===== src/rtl/alu_muldiv_seq_pkg.sv =====
// Shared types and constants for the shift-add / restoring-divide sequencer.
package alu_seq_pkg;

  localparam int XLEN = 32;

  localparam logic [1:0] OP_MUL   = 2'b00;
  localparam logic [1:0] OP_MULHU = 2'b01;
  localparam logic [1:0] OP_DIVU  = 2'b10;
  localparam logic [1:0] OP_REMU  = 2'b11;

  typedef struct packed {
    logic m;
    logic s1;
    logic s0;
    logic cin;
  } alu_fn_t;

  localparam alu_fn_t ALU_ADD = 4'b0000;
  localparam alu_fn_t ALU_SUB = 4'b0011;

  typedef enum logic [1:0] {IDLE, RUN, DONE} state_t;

  function automatic logic is_div(logic [1:0] op);
    return (op != OP_MUL) && (op != OP_MULHU);
  endfunction

  // MULHU and REMU both take their answer from the hi half of the working pair
  function automatic logic returns_hi(logic [1:0] op);
    return (op == OP_MULHU) || (op == OP_REMU);
  endfunction

endpackage


===== src/rtl/alu_muldiv_seq_if.sv =====
// Request/response handshake bundle between the execute stage and the sequencer.
interface alu_muldiv_seq_if;
  import alu_seq_pkg::*;

  logic            req_valid;
  logic            req_ready;
  logic [1:0]      req_op;
  logic [XLEN-1:0] req_a;
  logic [XLEN-1:0] req_b;
  logic            rsp_valid;
  logic            rsp_ready;
  logic [XLEN-1:0] rsp_data;

  modport slave (
    input  req_valid, req_op, req_a, req_b, rsp_ready,
    output req_ready, rsp_valid, rsp_data
  );

  modport master (
    output req_valid, req_op, req_a, req_b, rsp_ready,
    input  req_ready, rsp_valid, rsp_data
  );

endinterface


===== src/rtl/alu_muldiv_seq.sv =====
// 32-cycle unsigned multiply/divide sequencer driving the shared external ALU,
// one add (multiply) or subtract (divide) per cycle.
module alu_muldiv_seq
  import alu_seq_pkg::*;
(
  input  logic            clk,
  input  logic            rst_n,
  alu_muldiv_seq_if.slave bus,
  output logic [XLEN-1:0] alu_a,
  output logic [XLEN-1:0] alu_b,
  output logic            alu_m,
  output logic            alu_s1,
  output logic            alu_s0,
  output logic            alu_cin,
  input  logic [XLEN-1:0] alu_f,
  input  logic            alu_cout
);

  state_t          state, state_nxt;
  logic [1:0]      op;
  logic [XLEN-1:0] hi, lo, opb;
  logic [XLEN-1:0] hi_nxt, lo_nxt, rem_sh;
  logic [XLEN:0]   sum_sel;
  logic [4:0]      cnt;
  logic            ge;
  logic [XLEN-1:0] rsp_data_q;
  alu_fn_t         fn;

  assign bus.req_ready = (state == IDLE);
  assign bus.rsp_valid = (state == DONE);
  assign bus.rsp_data  = rsp_data_q;
  assign {alu_m, alu_s1, alu_s0, alu_cin} = fn;

  always_ff @(posedge clk or negedge rst_n) begin
    if (!rst_n) state <= IDLE;
    else        state <= state_nxt;
  end

  always_comb begin
    state_nxt = state;
    case (state)
      IDLE:    if (bus.req_valid)   state_nxt = RUN;
      RUN:     if (cnt == 5'd31)    state_nxt = DONE;
      DONE:    if (bus.rsp_ready)   state_nxt = IDLE;
      default:                      state_nxt = IDLE;
    endcase
  end

  // hi[31] set means the shifted partial remainder is >= 2^32, so it beats any divisor
  always_comb begin
    rem_sh  = {hi[XLEN-2:0], lo[XLEN-1]};
    ge      = alu_cout | hi[XLEN-1];
    sum_sel = lo[0] ? {alu_cout, alu_f} : {1'b0, hi};
    alu_a   = '0;
    alu_b   = '0;
    fn      = ALU_ADD;
    hi_nxt  = hi;
    lo_nxt  = lo;
    if (state == RUN) begin
      alu_b = opb;
      if (is_div(op)) begin
        alu_a  = rem_sh;
        fn     = ALU_SUB;
        hi_nxt = ge ? alu_f : rem_sh;
        lo_nxt = {lo[XLEN-2:0], ge};
      end else begin
        alu_a  = hi;
        hi_nxt = sum_sel[XLEN:1];
        lo_nxt = {sum_sel[0], lo[XLEN-1:1]};
      end
    end
  end

  always_ff @(posedge clk or negedge rst_n) begin
    if (!rst_n) begin
      op         <= OP_MUL;
      hi         <= '0;
      lo         <= '0;
      opb        <= '0;
      cnt        <= '0;
      rsp_data_q <= '0;
    end else begin
      case (state)
        IDLE: if (bus.req_valid) begin
          op  <= bus.req_op;
          hi  <= '0;
          lo  <= is_div(bus.req_op) ? bus.req_a : bus.req_b;
          opb <= is_div(bus.req_op) ? bus.req_b : bus.req_a;
          cnt <= '0;
        end
        RUN: begin
          hi  <= hi_nxt;
          lo  <= lo_nxt;
          cnt <= cnt + 5'd1;
          if (cnt == 5'd31) rsp_data_q <= returns_hi(op) ? hi_nxt : lo_nxt;
        end
        default: ;
      endcase
    end
  end

endmodule


===== src/flat_wrapper.sv =====
// flat-port wrapper written by rule: the top's interface ports become plain ports
module alu_muldiv_seq_flat import alu_seq_pkg::*;
  (clk, rst_n, alu_a, alu_b, alu_m, alu_s1, alu_s0, alu_cin, alu_f, alu_cout, bus_req_valid, bus_req_op, bus_req_a, bus_req_b, bus_rsp_ready, bus_req_ready, bus_rsp_valid, bus_rsp_data);
  alu_muldiv_seq_if bus_i ();
  input  logic clk;
  input  logic rst_n;
  output logic [XLEN-1:0] alu_a;
  output logic [XLEN-1:0] alu_b;
  output logic alu_m;
  output logic alu_s1;
  output logic alu_s0;
  output logic alu_cin;
  input  logic [XLEN-1:0] alu_f;
  input  logic alu_cout;
  input wire logic [$bits(bus_i.req_valid)-1:0] bus_req_valid;
  input wire logic [$bits(bus_i.req_op)-1:0] bus_req_op;
  input wire logic [$bits(bus_i.req_a)-1:0] bus_req_a;
  input wire logic [$bits(bus_i.req_b)-1:0] bus_req_b;
  input wire logic [$bits(bus_i.rsp_ready)-1:0] bus_rsp_ready;
  output wire logic [$bits(bus_i.req_ready)-1:0] bus_req_ready;
  output wire logic [$bits(bus_i.rsp_valid)-1:0] bus_rsp_valid;
  output wire logic [$bits(bus_i.rsp_data)-1:0] bus_rsp_data;
  assign bus_i.req_valid = bus_req_valid;
  assign bus_i.req_op = bus_req_op;
  assign bus_i.req_a = bus_req_a;
  assign bus_i.req_b = bus_req_b;
  assign bus_i.rsp_ready = bus_rsp_ready;
  assign bus_req_ready = bus_i.req_ready;
  assign bus_rsp_valid = bus_i.rsp_valid;
  assign bus_rsp_data = bus_i.rsp_data;
  alu_muldiv_seq u_core (.clk(clk), .rst_n(rst_n), .bus(bus_i), .alu_a(alu_a), .alu_b(alu_b), .alu_m(alu_m), .alu_s1(alu_s1), .alu_s0(alu_s0), .alu_cin(alu_cin), .alu_f(alu_f), .alu_cout(alu_cout));
endmodule

===== config.mk =====
export PLATFORM = ihp-sg13g2
export DESIGN_NAME = alu_muldiv_seq_flat
export DESIGN_NICKNAME = d
export VERILOG_FILES = /design/src/rtl/alu_muldiv_seq_pkg.sv /design/src/rtl/alu_muldiv_seq_if.sv /design/src/rtl/alu_muldiv_seq.sv /design/src/flat_wrapper.sv
export SDC_FILE = /design/constraint.sdc
export NUM_CORES = 1
export LEC_CHECK = 0
export CAP_MARGIN = 10
export CORE_MARGIN = 25
export CORE_UTILIZATION = 69
export CTS_CLUSTER_DIAMETER = 40
export DETAILED_ROUTE_END_ITERATION = 7
export DONT_BUFFER_PORTS = 1
export GPL_TIMING_DRIVEN = 0
export MAX_ROUTING_LAYER = Metal4
export PLACE_DENSITY_LB_ADDON = 0.12
export SLEW_MARGIN = 10
export SYNTH_ARGS = -nofsm -noshare
export SYNTH_HDL_FRONTEND = slang
export SYNTH_SLANG_ARGS = --single-unit

===== constraint.sdc =====
create_clock -name clk -period 2 [get_ports clk]
set_input_delay 0.1 -clock clk [delete_from_list [all_inputs] [get_ports clk]]
set_output_delay 0.1 -clock clk [all_outputs]
set_load 0.02 [all_outputs]

==> Flow_metrics.wiki, run 1 <==
{| class="wikitable"
! Metric !! Value
|-
| Slew at the pin with the worst max-slew slack || around 0.60 ns
|-
| Initial antenna violation count || 0
|-
| Path category of the worst min-delay check || input pin to register
|-
| Post-route DRC violation count || 0
|-
| TritonCTS clock tree || built
|-
| Wire length of the first global-routing pass || 79400 microns
|-
| Number of primary I/O pins || a little over 200
|-
| Share of final-layout standard cells stronger than drive strength 1 || 15.6%
|-
| Sort of element at the start of the critical path || register
|-
| Routed length on Metal4 || 8470 microns
|-
| WL Metal3 || 25000 microns
|-
| Average routed wire per standard cell || ~44 microns
|-
| Root cell of the clock tree || buf_8
|-
| Pin count of the biggest net entering global routing || roughly 140
|-
| Hold Path Stages || 3
|-
| Via count of the first global-routing pass || 9559
|-
| Max-capacitance violation count || 0
|-
| Clock insertion delay at the later pin of the skew report || 0.37 ns
|-
| Final hold slack || 0.0143 ns
|-
| R2r setup slk || approximately 0.080 ns
|-
| Share of the synthesized area in the top cell type || 39.9%
|-
| Top library cells by usage in the layout, fill and taps aside || nand2_1 (165), o21ai_1 (158), dfrbpq_1 (137)
|-
| Routed vias/inst || 7.80
|-
| Overall die width || 206 microns
|-
| Number of design-rule violations left by the first detailed-router iteration || approximately 1.3k
|-
| Antenna cells || 0
|-
| Mean cell area of the mapped netlist || between 15 and 20 sq um
|-
| Initial core utilization || 71.5%
|-
| Die Span Y || 206 microns
|-
| Estimated wirelength of the detail-placed design || 37400 microns
|-
| Total clock buffers created by CTS || 49
|-
| Data arrival time at the worst-slack endpoint || about 1.8 ns
|-
| Hold endpoint || u_core.lo[24]$_DFFE_PN0P_
|-
| Area Overhead vs Synth || 25.2%
|-
| Synthesized instance count || approximately 1.1k
|-
| Total count of hold-check failures in the final report || 0
|-
| GRT Total Usage || 23.5%
|-
| Crit-path max FO || 8
|-
| CP Capture Type || output pin
|-
| Detailed-route wire length || 57800 microns
|-
| Final weighted congestion of routability-driven global placement || between 0.7 and 0.8
|-
| Portion of the clock cycle consumed by the worst path in the final layout || roughly 96%
|-
| Yosys top cell by area || dfrbpq_1
|-
| Total global routing overflow || 0
|-
| Synth unique cells || 30
|-
| Terminus of the critical flop-to-flop path || u_core.hi[18]$_DFFE_PN0P_
|-
| Non-Filler Instances || approximately 1.3k
|-
| Top area cells in the synthesized netlist || dfrbpq_1 (40%), mux2_1 (13%), o21ai_1 (8.5%)
|-
| Core Region || 23500 sq um
|-
| Remaining max-slew budget at the tightest pin || 76.2%
|-
| Cell count of the worst reg-to-reg path || 10
|-
| Timing-limited maximum frequency || roughly 0.52 GHz
|-
| Required time at the endpoint of the critical path || 1.90 ns
|-
| ANT nets after route || 0
|-
| Post-synthesis cell area || 16800 sq um
|-
| Site row count || 40
|-
| Power density relative to cell area || 806 nW/um^2
|-
| Shortest period the worst path allows || between 1.5 and 2 ns
|-
| Portion of the post-synthesis area used by sequential elements || 39.9%
|-
| Final-report setup violation count || 0
|-
| R2r startpoint || u_core.op[1]$_DFFE_PN0P_
|-
| Violated checks || max-fanout violations
|-
| Pins over their fanout limit || 4
|-
| Leakage power summed over all cells || 381 nW
|-
| Classification of the worst setup path || register to output pin
|-
| Number of vias in the routed layout || 10.2k
|-
| Detailed-router iteration count before antenna repair || 6
|-
| Clock-pin slew of the registers on the worst-case setup and hold paths || about 0.03 ns
|-
| Status || finished, violations left
|-
| Final worst clock skew || 0.0122 ns
|-
| Number of slew-limit violations in the final report || 0
|-
| Final core area utilization || 89.4%
|-
| Number of buffers inserted by port buffering || 0
|-
| Launch instance of the worst min-delay path || bus_req_a[24]
|-
| Most frequent standard cell in the layout excluding fill and tap cells || nand2_1
|-
| Tapcell count || 0
|-
| Htree depth || 5
|-
| Post-synthesis sequential element count || 137
|-
| Number of placed instances, taps included || 1142
|-
| Worst Setup Slack post-DPL || 0.166 ns
|-
| Flip-flop cell with the highest count after synthesis || dfrbpq_1
|-
| Number of nets in the final layout || 1406
|-
| Number of warnings printed during yosys synthesis || 1
|-
| Longest Clk Path Bufs || 3
|-
| Filler cell count in the final layout || between 600 and 700
|-
| Sink count of the clock tree || 137
|-
| Final setup slack of the worst path || around 0.074 ns
|-
| Die Outline Area || around 42000 sq um
|-
| Wire length the detailed router placed on Metal2 || 24400 microns
|-
| Peak supply drop || around 9.0 mV
|}
[synth_stat cells, types with 2 or more instances]
cell	n
inv_2	2
buf_1	18
o21ai_1	158
inv_1	4
and3_1	2
buf_16	2
buf_2	49
mux4_1	16
a221oi_1	17
and2_1	65
nand2b_1	16
mux2_2	11
mux2_1	122
nor2_1	37
nand3_1	2
a22oi_1	3
buf_8	13
nand2_1	165
a21oi_1	116
nor2b_1	67
dfrbpq_1	137
a21o_1	2
buf_4	22
[worst max-delay path, cell delays in order (launching register included)]
cell,delay (ns)
dfrbpq_1,0.19
buf_8,0.08
nor2b_1,0.11
buf_4,0.13
buf_8,0.09
buf_4,0.14
buf_8,0.11
buf_2,0.16
buf_2,0.13
buf_2,0.13
and2_2,0.17
[layout make-up]
type / count / area [sq um] / share of cell area, %
Sequential cell: 137 / 6710 / 31.9
Clock buffer: 49 / 1500 / 7.15
Clock inverter: 9 / 49.0 / 0.233
Multi-Input combinational cell: 805 / 8910 / 42.4
Timing Repair Buffer: 198 / 2510 / 12.0
Tie cell: 2 / 14.5 / 0.0690
Inverter: 6 / 36.3 / 0.173
Buffer: 104 / 1290 / 6.14
[flip-flops by register name, indices dropped and copies added, names as in the netlist]
name / cells
u_core.opb: 32
u_core.op: 2
u_core.hi: 32
u_core.bus.rsp_data: 32
u_core.state: 2
u_core.lo: 32
u_core.cnt: 5
[report_power, final]
part / switching, W / internal [W] / total [W]
Sequential: 0.000911 / 0.00536 / 0.00627
Combinational: 0.00394 / 0.00326 / 0.00720
Clock: 0.00108 / 0.00238 / 0.00347
Total: 0.00594 / 0.0110 / 0.0169
[timing repair]
action / in CTS / in global routing
hold endpoints to repair: 189 / 70
hold buffers: 106 / 3
resized for setup: 20 / 34
endpoints found under the setup margin: 47 / 49
setup buffers: 0 / 0
[cells by family after synthesis]
logic type             Yosys count  share of synthesized area [%]
other                            1                         0.0432
muxes                          149                           18.1
DFF                            137                           39.9
AOI/OAI and AO/OA              296                           16.6
and+or+nand+nor                360                           17.4
buffers and inverters          110                           7.91
[how the worst max path moves through the flow]
stage	start	slack, ns	to
global placement	u_core.state[1]$_DFFE_PN0P_	0.69	alu_s0
CTS	u_core.op[1]$_DFFE_PN0P_	0.001	alu_a[6]
floorplan	u_core.hi[31]$_DFFE_PN0P_	0.93	u_core.bus.rsp_data[3]$_DFFE_PN0P_
global route	u_core.state[1]$_DFFE_PN0P_	-0.006	alu_a[15]
detailed placement	u_core.op[1]$_DFFE_PN0P_	0.17	alu_a[1]
finish	u_core.state[0]$_DFFE_PN0P_	0.07	alu_b[19]
[routing by layer]
| metal | share of wire, % | track usage (%) |
|---|---|---|
| Metal2 | 42 | 40.5 |
| Metal3 | 43 | 26.2 |
| Metal4 | 15 | 3.27 |
| Metal5 | 0 | - |
[through the flow]
| step | area (sq um) | total power (W) | TNS [ns] |
|---|---|---|---|
| 2_1_floorplan | 16800 | 0.0107 | 0 |
| 3_3_place_gp | 16800 | 0.0120 | 0 |
| 3_5_place_dp | 17400 | 0.0124 | 0 |
| 4_1_cts | 20800 | 0.0163 | 0 |
| 5_1_grt | 21000 | 0.0175 | -0.00602 |
| 6_report | 21000 | 0.0169 | 0 |
No activity file was read; power rests on OpenSTA's default activity.
==> run 2, diff against run 1 <==
--- a/config.mk
+++ b/config.mk
@@ -6,9 +6,9 @@
 export NUM_CORES = 1
 export LEC_CHECK = 0
 export CAP_MARGIN = 10
+export CORE_ASPECT_RATIO = 0.7
 export CORE_MARGIN = 25
-export CORE_UTILIZATION = 69
-export CTS_CLUSTER_DIAMETER = 40
+export CORE_UTILIZATION = 58
 export DETAILED_ROUTE_END_ITERATION = 7
 export DONT_BUFFER_PORTS = 1
 export GPL_TIMING_DRIVEN = 0
==> constraint.sdc (replaced) <==
create_clock -name clk -period 1.72 [get_ports clk]
set_input_delay 0.086 -clock clk [delete_from_list [all_inputs] [get_ports clk]]
set_output_delay 0.086 -clock clk [all_outputs]
set_load 0.02 [all_outputs]
==> Flow_metrics.wiki, run 2 (synthesis results as in run 1) <==
{| class="wikitable"
! Metric !! Value
|-
| Global routing usage on Metal4 || 0.565% (was 3.27%)
|-
| Stages on worst setup path || 9 (was 10)
|-
| Peak supply drop || 13.2 mV (was 8.98 mV)
|-
| Top library cells by usage in the layout, fill and taps aside || nand2_1 (162), o21ai_1 (158), dfrbpq_1 (137) (was nand2_1 (165), o21ai_1 (158), dfrbpq_1 (137))
|-
| Longest Clk Path Bufs || 3 (unchanged)
|-
| Classification of the worst setup path || register to output pin (unchanged)
|-
| Max-capacitance violation count || 0 (unchanged)
|-
| Sequence of cells on the critical path || buf_4, inv_2, buf_4, buf_2, buf_4, buf_2, buf_2, nand2_1, a21oi_2 (was buf_8, nor2b_1, buf_4, buf_8, buf_4, buf_8, buf_2, buf_2, buf_2, and2_2)
|-
| Die Outline Area || 48800 sq um (was 42500 sq um)
|-
| TritonCTS clock tree || built (unchanged)
|-
| R2r setup slk || 0.10 ns (was 0.08 ns)
|-
| Most frequent standard cell in the layout excluding fill and tap cells || nand2_1 (unchanged)
|-
| Clock insertion delay at the later pin of the skew report || 0.37 ns (about the same)
|-
| Path category of the worst min-delay check || input pin to asynchronous set/reset pin (was input pin to register)
|-
| Number of buffers inserted by port buffering || 0 (unchanged)
|-
| Number of nets in the final layout || 1420 (was 1406)
|-
| Htree depth || 5 (unchanged)
|-
| Final-report setup violation count || 0 (unchanged)
|-
| Global routing Metal3 resource utilization || 22.2% (was 26.2%)
|-
| Portion of the clock cycle consumed by the worst path in the final layout || 95.8%
|-
| Routed vias/inst || 6.99 (was 7.80)
|-
| Final hold slack || -0.137 ns (was 0.0143 ns)
|-
| Power density relative to cell area || 906 nW/um^2 (was 806 nW/um^2)
|-
| Total global routing overflow || 0 (unchanged)
|-
| End point of the critical path || alu_a[16] (was alu_b[19])
|-
| Area Overhead vs Synth || 28.0% (was 25.2%)
|-
| Post-route DRC violation count || 0 (unchanged)
|-
| Number of vias in the routed layout || 9250 (was 10.2k)
|-
| Via count of the first global-routing pass || 9151 (was 9559)
|-
| Crit-path max FO || 8 (unchanged)
|-
| Estimated wirelength of the detail-placed design || 37400 microns (about the same)
|-
| Timing-limited maximum frequency || 0.607 GHz
|-
| Non-Filler Instances || 1324 (was 1310)
|-
| Sink count of the clock tree || 137 (unchanged)
|-
| Shortest period the worst path allows || 1.65 ns
|-
| Pins over their fanout limit || 3 (was 4)
|-
| Number of slew-limit violations in the final report || 0 (unchanged)
|-
| GR peak layer || Metal2 (unchanged)
|-
| Number of design-rule violations left by the first detailed-router iteration || 1074 (was 1320)
|-
| Die Span Y || 192 microns (was 206 microns)
|-
| Slew at the pin with the worst max-slew slack || 0.551 ns (was 0.596 ns)
|-
| Pin count of the biggest net entering global routing || 138 (unchanged)
|-
| ANT nets after route || 0 (unchanged)
|-
| Initial antenna violation count || 0 (unchanged)
|-
| Final core area utilization || 75.9% (was 89.4%)
|-
| Root cell of the clock tree || buf_8 (unchanged)
|-
| Antenna cells || 0 (unchanged)
|-
| Overall die width || 253 microns (was 206 microns)
|-
| Final worst clock skew || 0.00519 ns (was 0.0122 ns)
|-
| Data arrival time at the worst-slack endpoint || 1.56 ns (was 1.83 ns)
|-
| CP max stage cell || dfrbpq_1 (unchanged)
|-
| Required time at the endpoint of the critical path || 1.63 ns (was 1.90 ns)
|-
| Number of buffers and inverters on the critical path || 7 (was 8)
|-
| Total clock buffers created by CTS || 49 (unchanged)
|-
| Wire length of the first global-routing pass || 73700 microns (was 79400 microns)
|-
| Average routed wire per standard cell || 39.4 microns (was 44.2 microns)
|-
| Share of final-layout standard cells stronger than drive strength 1 || 17.9% (was 15.6%)
|-
| Terminus of the critical flop-to-flop path || u_core.hi[9]$_DFFE_PN0P_ (was u_core.hi[18]$_DFFE_PN0P_)
|-
| Number of primary I/O pins || 205 (unchanged)
|-
| Sort of element at the start of the critical path || register (unchanged)
|-
| Cell count of the worst reg-to-reg path || 10 (unchanged)
|-
| Total count of hold-check failures in the final report || 97 (was 0)
|-
| Metal2 usage in global routing || 31.9% (was 40.5%)
|-
| Delay of the slowest critical-path stage || 0.17 ns (was 0.19 ns)
|-
| Detailed-router iteration count before antenna repair || 5 (was 6)
|-
| Leakage power summed over all cells || 632 nW (was 381 nW)
|-
| Clock-pin slew of the registers on the worst-case setup and hold paths || 0.03 ns (about the same)
|-
| GRT Total Usage || 18.6% (was 23.5%)
|-
| Detailed-route wire length || 52200 microns (was 57800 microns)
|-
| Initial core utilization || 59.3% (was 71.5%)
|-
| Violated checks || negative hold slack, max-fanout violations (was max-fanout violations)
|-
| Tapcell count || 0 (unchanged)
|-
| Core Region || 28300 sq um (was 23500 sq um)
|-
| Number of setup buffers added after CTS || 0 (unchanged)
|-
| Number of placed instances, taps included || 1142 (unchanged)
|-
| Cell type group with the largest total delay on the critical path || buffers and inverters (unchanged)
|-
| Site row count || 37 (was 40)
|-
| CP Capture Type || output pin (unchanged)
|-
| Final weighted congestion of routability-driven global placement || 0.692 (was 0.770)
|-
| R2r startpoint || u_core.state[0]$_DFFE_PN0P_ (was u_core.op[1]$_DFFE_PN0P_)
|-
| Remaining max-slew budget at the tightest pin || 78.0% (was 76.2%)
|-
| Status || finished, violations left (unchanged)
|-
| Filler cell count in the final layout || 1169 (was 669)
|-
| Worst Setup SP || u_core.op[1]$_DFFE_PN0P_ (was u_core.state[0]$_DFFE_PN0P_)
|}
run 2: cell types whose count changed in the layout (fill, tap and decap cells not counted), moves of 6 or more:
cell | previous run | this run
buf_8 | 46 | 56
a21oi_1 | 93 | 87
a21oi_2 | 23 | 29
dlygate4sd3_1 | 107 | 123
buf_1 | 93 | 74
buf_4 | 23 | 36
run 2: worst min path at each step:
stage	from	to
floorplan	rst_n	u_core.bus.rsp_data[0]$_DFFE_PN0P_
global placement	bus_req_op[0]	u_core.op[0]$_DFFE_PN0P_
detailed placement	bus_req_op[0]	u_core.op[0]$_DFFE_PN0P_
CTS	rst_n	u_core.opb[5]$_DFFE_PN0P_
global route	alu_f[10]	u_core.hi[10]$_DFFE_PN0P_
finish	rst_n	u_core.hi[10]$_DFFE_PN0P_
run 2: layout make-up:
class	count	area (sq um)	share of cell area, %
Buffer	104	1350	6.29
Clock inverter	9	49.0	0.228
Timing Repair Buffer	212	2870	13.4
Inverter	6	36.3	0.169
Sequential cell	137	6710	31.2
Clock buffer	49	1500	6.99
Multi-Input combinational cell	805	8970	41.7
Tie cell	2	14.5	0.0675
run 2: layer usage:
layer,share of wire [%],vias to the layer above,wire length [microns]
Metal1,-,4296,-
Metal4,5.7,0,2990
Metal5,0,-,0
Metal3,45,521,23700
Metal2,49,4433,25500
run 2: what timing repair did:
action / CTS / global route
gates resized for setup: 77 / 41
hold buffers: 115 / 8
endpoints found under the setup margin: 89 / 68
pin swaps: 4 / 8
endpoints found under the hold margin: 200 / 13
run 2: per-stage QoR:
stage	setup TNS, ns	total power (W)	worst slack [ns]	hold slack [ns]	instance area, sq um
after floorplan	0	0.0124	0.647	0.183	16800
after global placement	0	0.0140	0.449	0.222	16800
after detailed placement	-1.95	0.0145	-0.157	0.224	17400
after CTS	0	0.0190	0.00174	-0.134	21200
after global routing	-0.176	0.0203	-0.0215	0.00177	21500
final	0	0.0195	0.0722	-0.137	21500
run 2: where the power goes:
group / switching [W] / internal [W] / total (W)
registers: 0.000992 / 0.00624 / 0.00723
logic: 0.00435 / 0.00391 / 0.00825
clock network: 0.00123 / 0.00277 / 0.00400
total: 0.00657 / 0.0129 / 0.0195
run 2: worst register-to-register path: cells and delay by family, from the launching register on:
kind            cells  stage delay (ns)
buf+inv             7             1.03
simple gates        1             0.10
flops               1             0.19
compound gates      2             0.17
==> run 3, diff against run 2 <==
--- a/config.mk
+++ b/config.mk
@@ -6,14 +6,14 @@
 export NUM_CORES = 1
 export LEC_CHECK = 0
 export CAP_MARGIN = 10
-export CORE_ASPECT_RATIO = 0.7
+export CORE_ASPECT_RATIO = 0.6
 export CORE_MARGIN = 25
 export CORE_UTILIZATION = 58
 export DETAILED_ROUTE_END_ITERATION = 7
 export DONT_BUFFER_PORTS = 1
 export GPL_TIMING_DRIVEN = 0
 export MAX_ROUTING_LAYER = Metal4
-export PLACE_DENSITY_LB_ADDON = 0.12
+export PLACE_DENSITY = 0.81
 export SLEW_MARGIN = 10
 export SYNTH_ARGS = -nofsm -noshare
 export SYNTH_HDL_FRONTEND = slang
==> Flow_metrics.wiki, run 3 (synthesis results as in run 1) <==
{| class="wikitable"
! Metric !! Value
|-
| Detailed-route wire length || 55200 microns (was 52200 microns)
|-
| Most frequent standard cell in the layout excluding fill and tap cells || nand2_1 (unchanged)
|-
| Number of slew-limit violations in the final report || 0 (unchanged)
|-
| Power density relative to cell area || 913 nW/um^2 (was 906 nW/um^2)
|-
| Final weighted congestion of routability-driven global placement || 0.694 (was 0.692)
|-
| Total clock buffers created by CTS || 49 (unchanged)
|-
| Antenna cells || 0 (unchanged)
|-
| WL Metal3 || 25400 microns (was 23700 microns)
|-
| Hold endpoint || u_core.lo[8]$_DFFE_PN0P_
|-
| Sink count of the clock tree || 137 (unchanged)
|-
| Estimated wirelength of the detail-placed design || 38500 microns (was 37400 microns)
|-
| Tapcell count || 0 (unchanged)
|-
| Number of nets in the final layout || 1439 (was 1420)
|-
| Sequence of cells on the critical path || buf_4, inv_2, buf_4, buf_2, buf_4, buf_2, buf_4, nand2_1, a21oi_2 (was buf_4, inv_2, buf_4, buf_2, buf_4, buf_2, buf_2, nand2_1, a21oi_2)
|-
| Clock insertion delay at the later pin of the skew report || 0.37 ns (about the same)
|-
| Via count of the first global-routing pass || 9516 (was 9151)
|-
| Area Overhead vs Synth || 28.4% (was 28.0%)
|-
| Data arrival time at the worst-slack endpoint || 1.58 ns (was 1.56 ns)
|-
| Post-route DRC violation count || 0 (unchanged)
|-
| Die Span Y || 182 microns (was 192 microns)
|-
| Hold Path Stages || 3
|-
| Clock-pin slew of the registers on the worst-case setup and hold paths || 0.03 ns (about the same)
|-
| Leakage power summed over all cells || 629 nW (was 632 nW)
|-
| Peak supply drop || 13.0 mV (was 13.2 mV)
|-
| Terminus of the critical flop-to-flop path || u_core.bus.rsp_data[9]$_DFFE_PN0P_ (was u_core.hi[9]$_DFFE_PN0P_)
|-
| Core Region || 28100 sq um (was 28300 sq um)
|-
| Timing-limited maximum frequency || 0.600 GHz (was 0.607 GHz)
|-
| Average routed wire per standard cell || 41.1 microns (was 39.4 microns)
|-
| GRT Total Usage || 19.3% (was 18.6%)
|-
| Wire length the detailed router placed on Metal2 || 24800 microns (was 25500 microns)
|-
| Max-capacitance violation count || 0 (unchanged)
|-
| Htree depth || 5 (unchanged)
|-
| Routed length on Metal4 || 4980 microns (was 2990 microns)
|-
| Number of primary I/O pins || 205 (unchanged)
|-
| Portion of the clock cycle consumed by the worst path in the final layout || 97.0% (was 95.8%)
|-
| Number of vias in the routed layout || 9745 (was 9250)
|-
| Number of buffers and inverters on the critical path || 7 (unchanged)
|-
| Final setup slack of the worst path || 0.0521 ns (was 0.0722 ns)
|-
| Die Outline Area || 49000 sq um (was 48800 sq um)
|-
| Total global routing overflow || 0 (unchanged)
|-
| Site row count || 34 (was 37)
|-
| Classification of the worst setup path || register to output pin (unchanged)
|-
| Initial antenna violation count || 0 (unchanged)
|-
| Top library cells by usage in the layout, fill and taps aside || nand2_1 (162), o21ai_1 (158), dfrbpq_1 (137) (unchanged)
|-
| CP Capture Type || output pin (unchanged)
|-
| Longest Clk Path Bufs || 3 (unchanged)
|-
| TritonCTS clock tree || built (unchanged)
|-
| Crit-path max FO || 8 (unchanged)
|-
| Delay of the slowest critical-path stage || 0.18 ns (was 0.17 ns)
|-
| R2r setup slk || 0.07 ns (was 0.10 ns)
|-
| Final worst clock skew || 0.00655 ns (was 0.00519 ns)
|-
| CP max stage cell || dfrbpq_1 (unchanged)
|-
| Slew at the pin with the worst max-slew slack || 0.407 ns (was 0.551 ns)
|-
| Overall die width || 270 microns (was 253 microns)
|-
| Number of design-rule violations left by the first detailed-router iteration || 921 (was 1074)
|-
| Remaining max-slew budget at the tightest pin || 83.8% (was 78.0%)
|-
| Initial core utilization || 59.7% (was 59.3%)
|-
| Cell type group with the largest total delay on the critical path || buffers and inverters (unchanged)
|-
| Worst Setup Slack post-DPL || -0.163 ns (was -0.157 ns)
|-
| Violated checks || max-fanout violations (was negative hold slack, max-fanout violations)
|-
| Shortest period the worst path allows || 1.67 ns (was 1.65 ns)
|-
| Share of final-layout standard cells stronger than drive strength 1 || 17.0% (was 17.9%)
|-
| Wire length of the first global-routing pass || 77500 microns (was 73700 microns)
|-
| Required time at the endpoint of the critical path || 1.63 ns (about the same)
|-
| Pin count of the biggest net entering global routing || 55 (was 138)
|-
| Detailed-router iteration count before antenna repair || 5 (unchanged)
|-
| Pins over their fanout limit || 1 (was 3)
|-
| Path category of the worst min-delay check || input pin to register (was input pin to asynchronous set/reset pin)
|-
| Routed vias/inst || 7.26 (was 6.99)
|-
| R2r startpoint || u_core.op[1]$_DFFE_PN0P_ (was u_core.state[0]$_DFFE_PN0P_)
|-
| Status || finished, violations left (unchanged)
|-
| Root cell of the clock tree || buf_8 (unchanged)
|-
| Total count of hold-check failures in the final report || 0 (was 97)
|-
| Cell mode on critical path || buf_4
|-
| Cell count of the worst reg-to-reg path || 7 (was 10)
|-
| Launch instance of the worst min-delay path || bus_req_a[8]
|-
| Final-report setup violation count || 0 (unchanged)
|-
| Final core area utilization || 76.7% (was 75.9%)
|-
| Number of buffers inserted by port buffering || 0 (unchanged)
|-
| ANT nets after route || 0 (unchanged)
|-
| Sort of element at the start of the critical path || register (unchanged)
|}
==> run 3: changes by cell type in the layout (fill, tap and decap cells not counted), moves of 2 or more <==
cell	delta
buf_1	+29
dlygate4sd3_1	-6
buf_2	-4
and2_1	+3
and2_2	-3
a21oi_1	+2
a21oi_2	-2
==> run 3: worst max-delay path by stage <==
stage / end / depth (start not counted) / start / slack, ns
2_1_floorplan: u_core.bus.rsp_data[3]$_DFFE_PN0P_ / 7 / u_core.hi[31]$_DFFE_PN0P_ / 0.65
3_3_place_gp: alu_s0 / 7 / u_core.state[1]$_DFFE_PN0P_ / 0.44
3_5_place_dp: alu_a[1] / 9 / u_core.op[1]$_DFFE_PN0P_ / -0.16
4_1_cts: alu_s0 / 10 / u_core.state[1]$_DFFE_PN0P_ / 0.008
5_1_grt: alu_s0 / 10 / u_core.state[1]$_DFFE_PN0P_ / -0.02
6_report: alu_a[15] / 9 / u_core.op[1]$_DFFE_PN0P_ / 0.05
==> run 3: worst register-to-register path: stages (launching register included) <==
cell,delay (ns)
dfrbpq_1,0.18
buf_4,0.13
buf_4,0.12
buf_1,0.25
buf_8,0.16
buf_2,0.23
mux4_1,0.31
mux2_2,0.14
==> run 3: metal layers <==
metal   vias up  part of all wire, %  GRT usage, %
Metal5        -                    0             -
Metal2     4690                   45          32.3
Metal3      718                   46          23.4
Metal4        0                  9.0          1.08
Metal1     4337                    -             -
==> run 3: repair_timing <==
action                                  in CTS  in global routing
hold endpoints to repair                   134                  0
hold buffers                               117                  0
pin swaps                                    4                  9
endpoints found under the setup margin      91                 79
setup buffers                                0                  1
resized for setup                           64                 46
==> run 3: report_power, final <==
group | switching, W | internal (W)
Sequential | 0.00101 | 0.00624
Clock | 0.00125 | 0.00277
Combinational | 0.00455 | 0.00389
==> run 3: final cells by class <==
| class | count | area, sq um |
|---|---|---|
| clock inverters | 9 | 49.0 |
| plain buffers | 104 | 1350 |
| flip-flops and latches | 137 | 6710 |
| inverters | 6 | 36.3 |
| repair buffers | 231 | 2960 |
| multi-input cells | 805 | 8950 |
| clock buffers | 49 | 1500 |
| fillers | 1093 | 6550 |
| tie cells | 2 | 14.5 |
==> run 3: metrics by stage <==
stage / cell area (sq um) / instances / TNS [ns] / hold slack, ns / total power [W]
6_report: 21600 / 1343 / 0 / 0.0116 / 0.0197
5_1_grt: 21600 / 1343 / -0.0425 / 0.00655 / 0.0204
4_1_cts: 21200 / 1315 / 0 / 0.000139 / 0.0191
3_5_place_dp: 17400 / 1140 / -1.84 / 0.224 / 0.0145
3_3_place_gp: 16800 / 1054 / 0 / 0.221 / 0.0140
2_1_floorplan: 16800 / 1054 / 0 / 0.183 / 0.0124
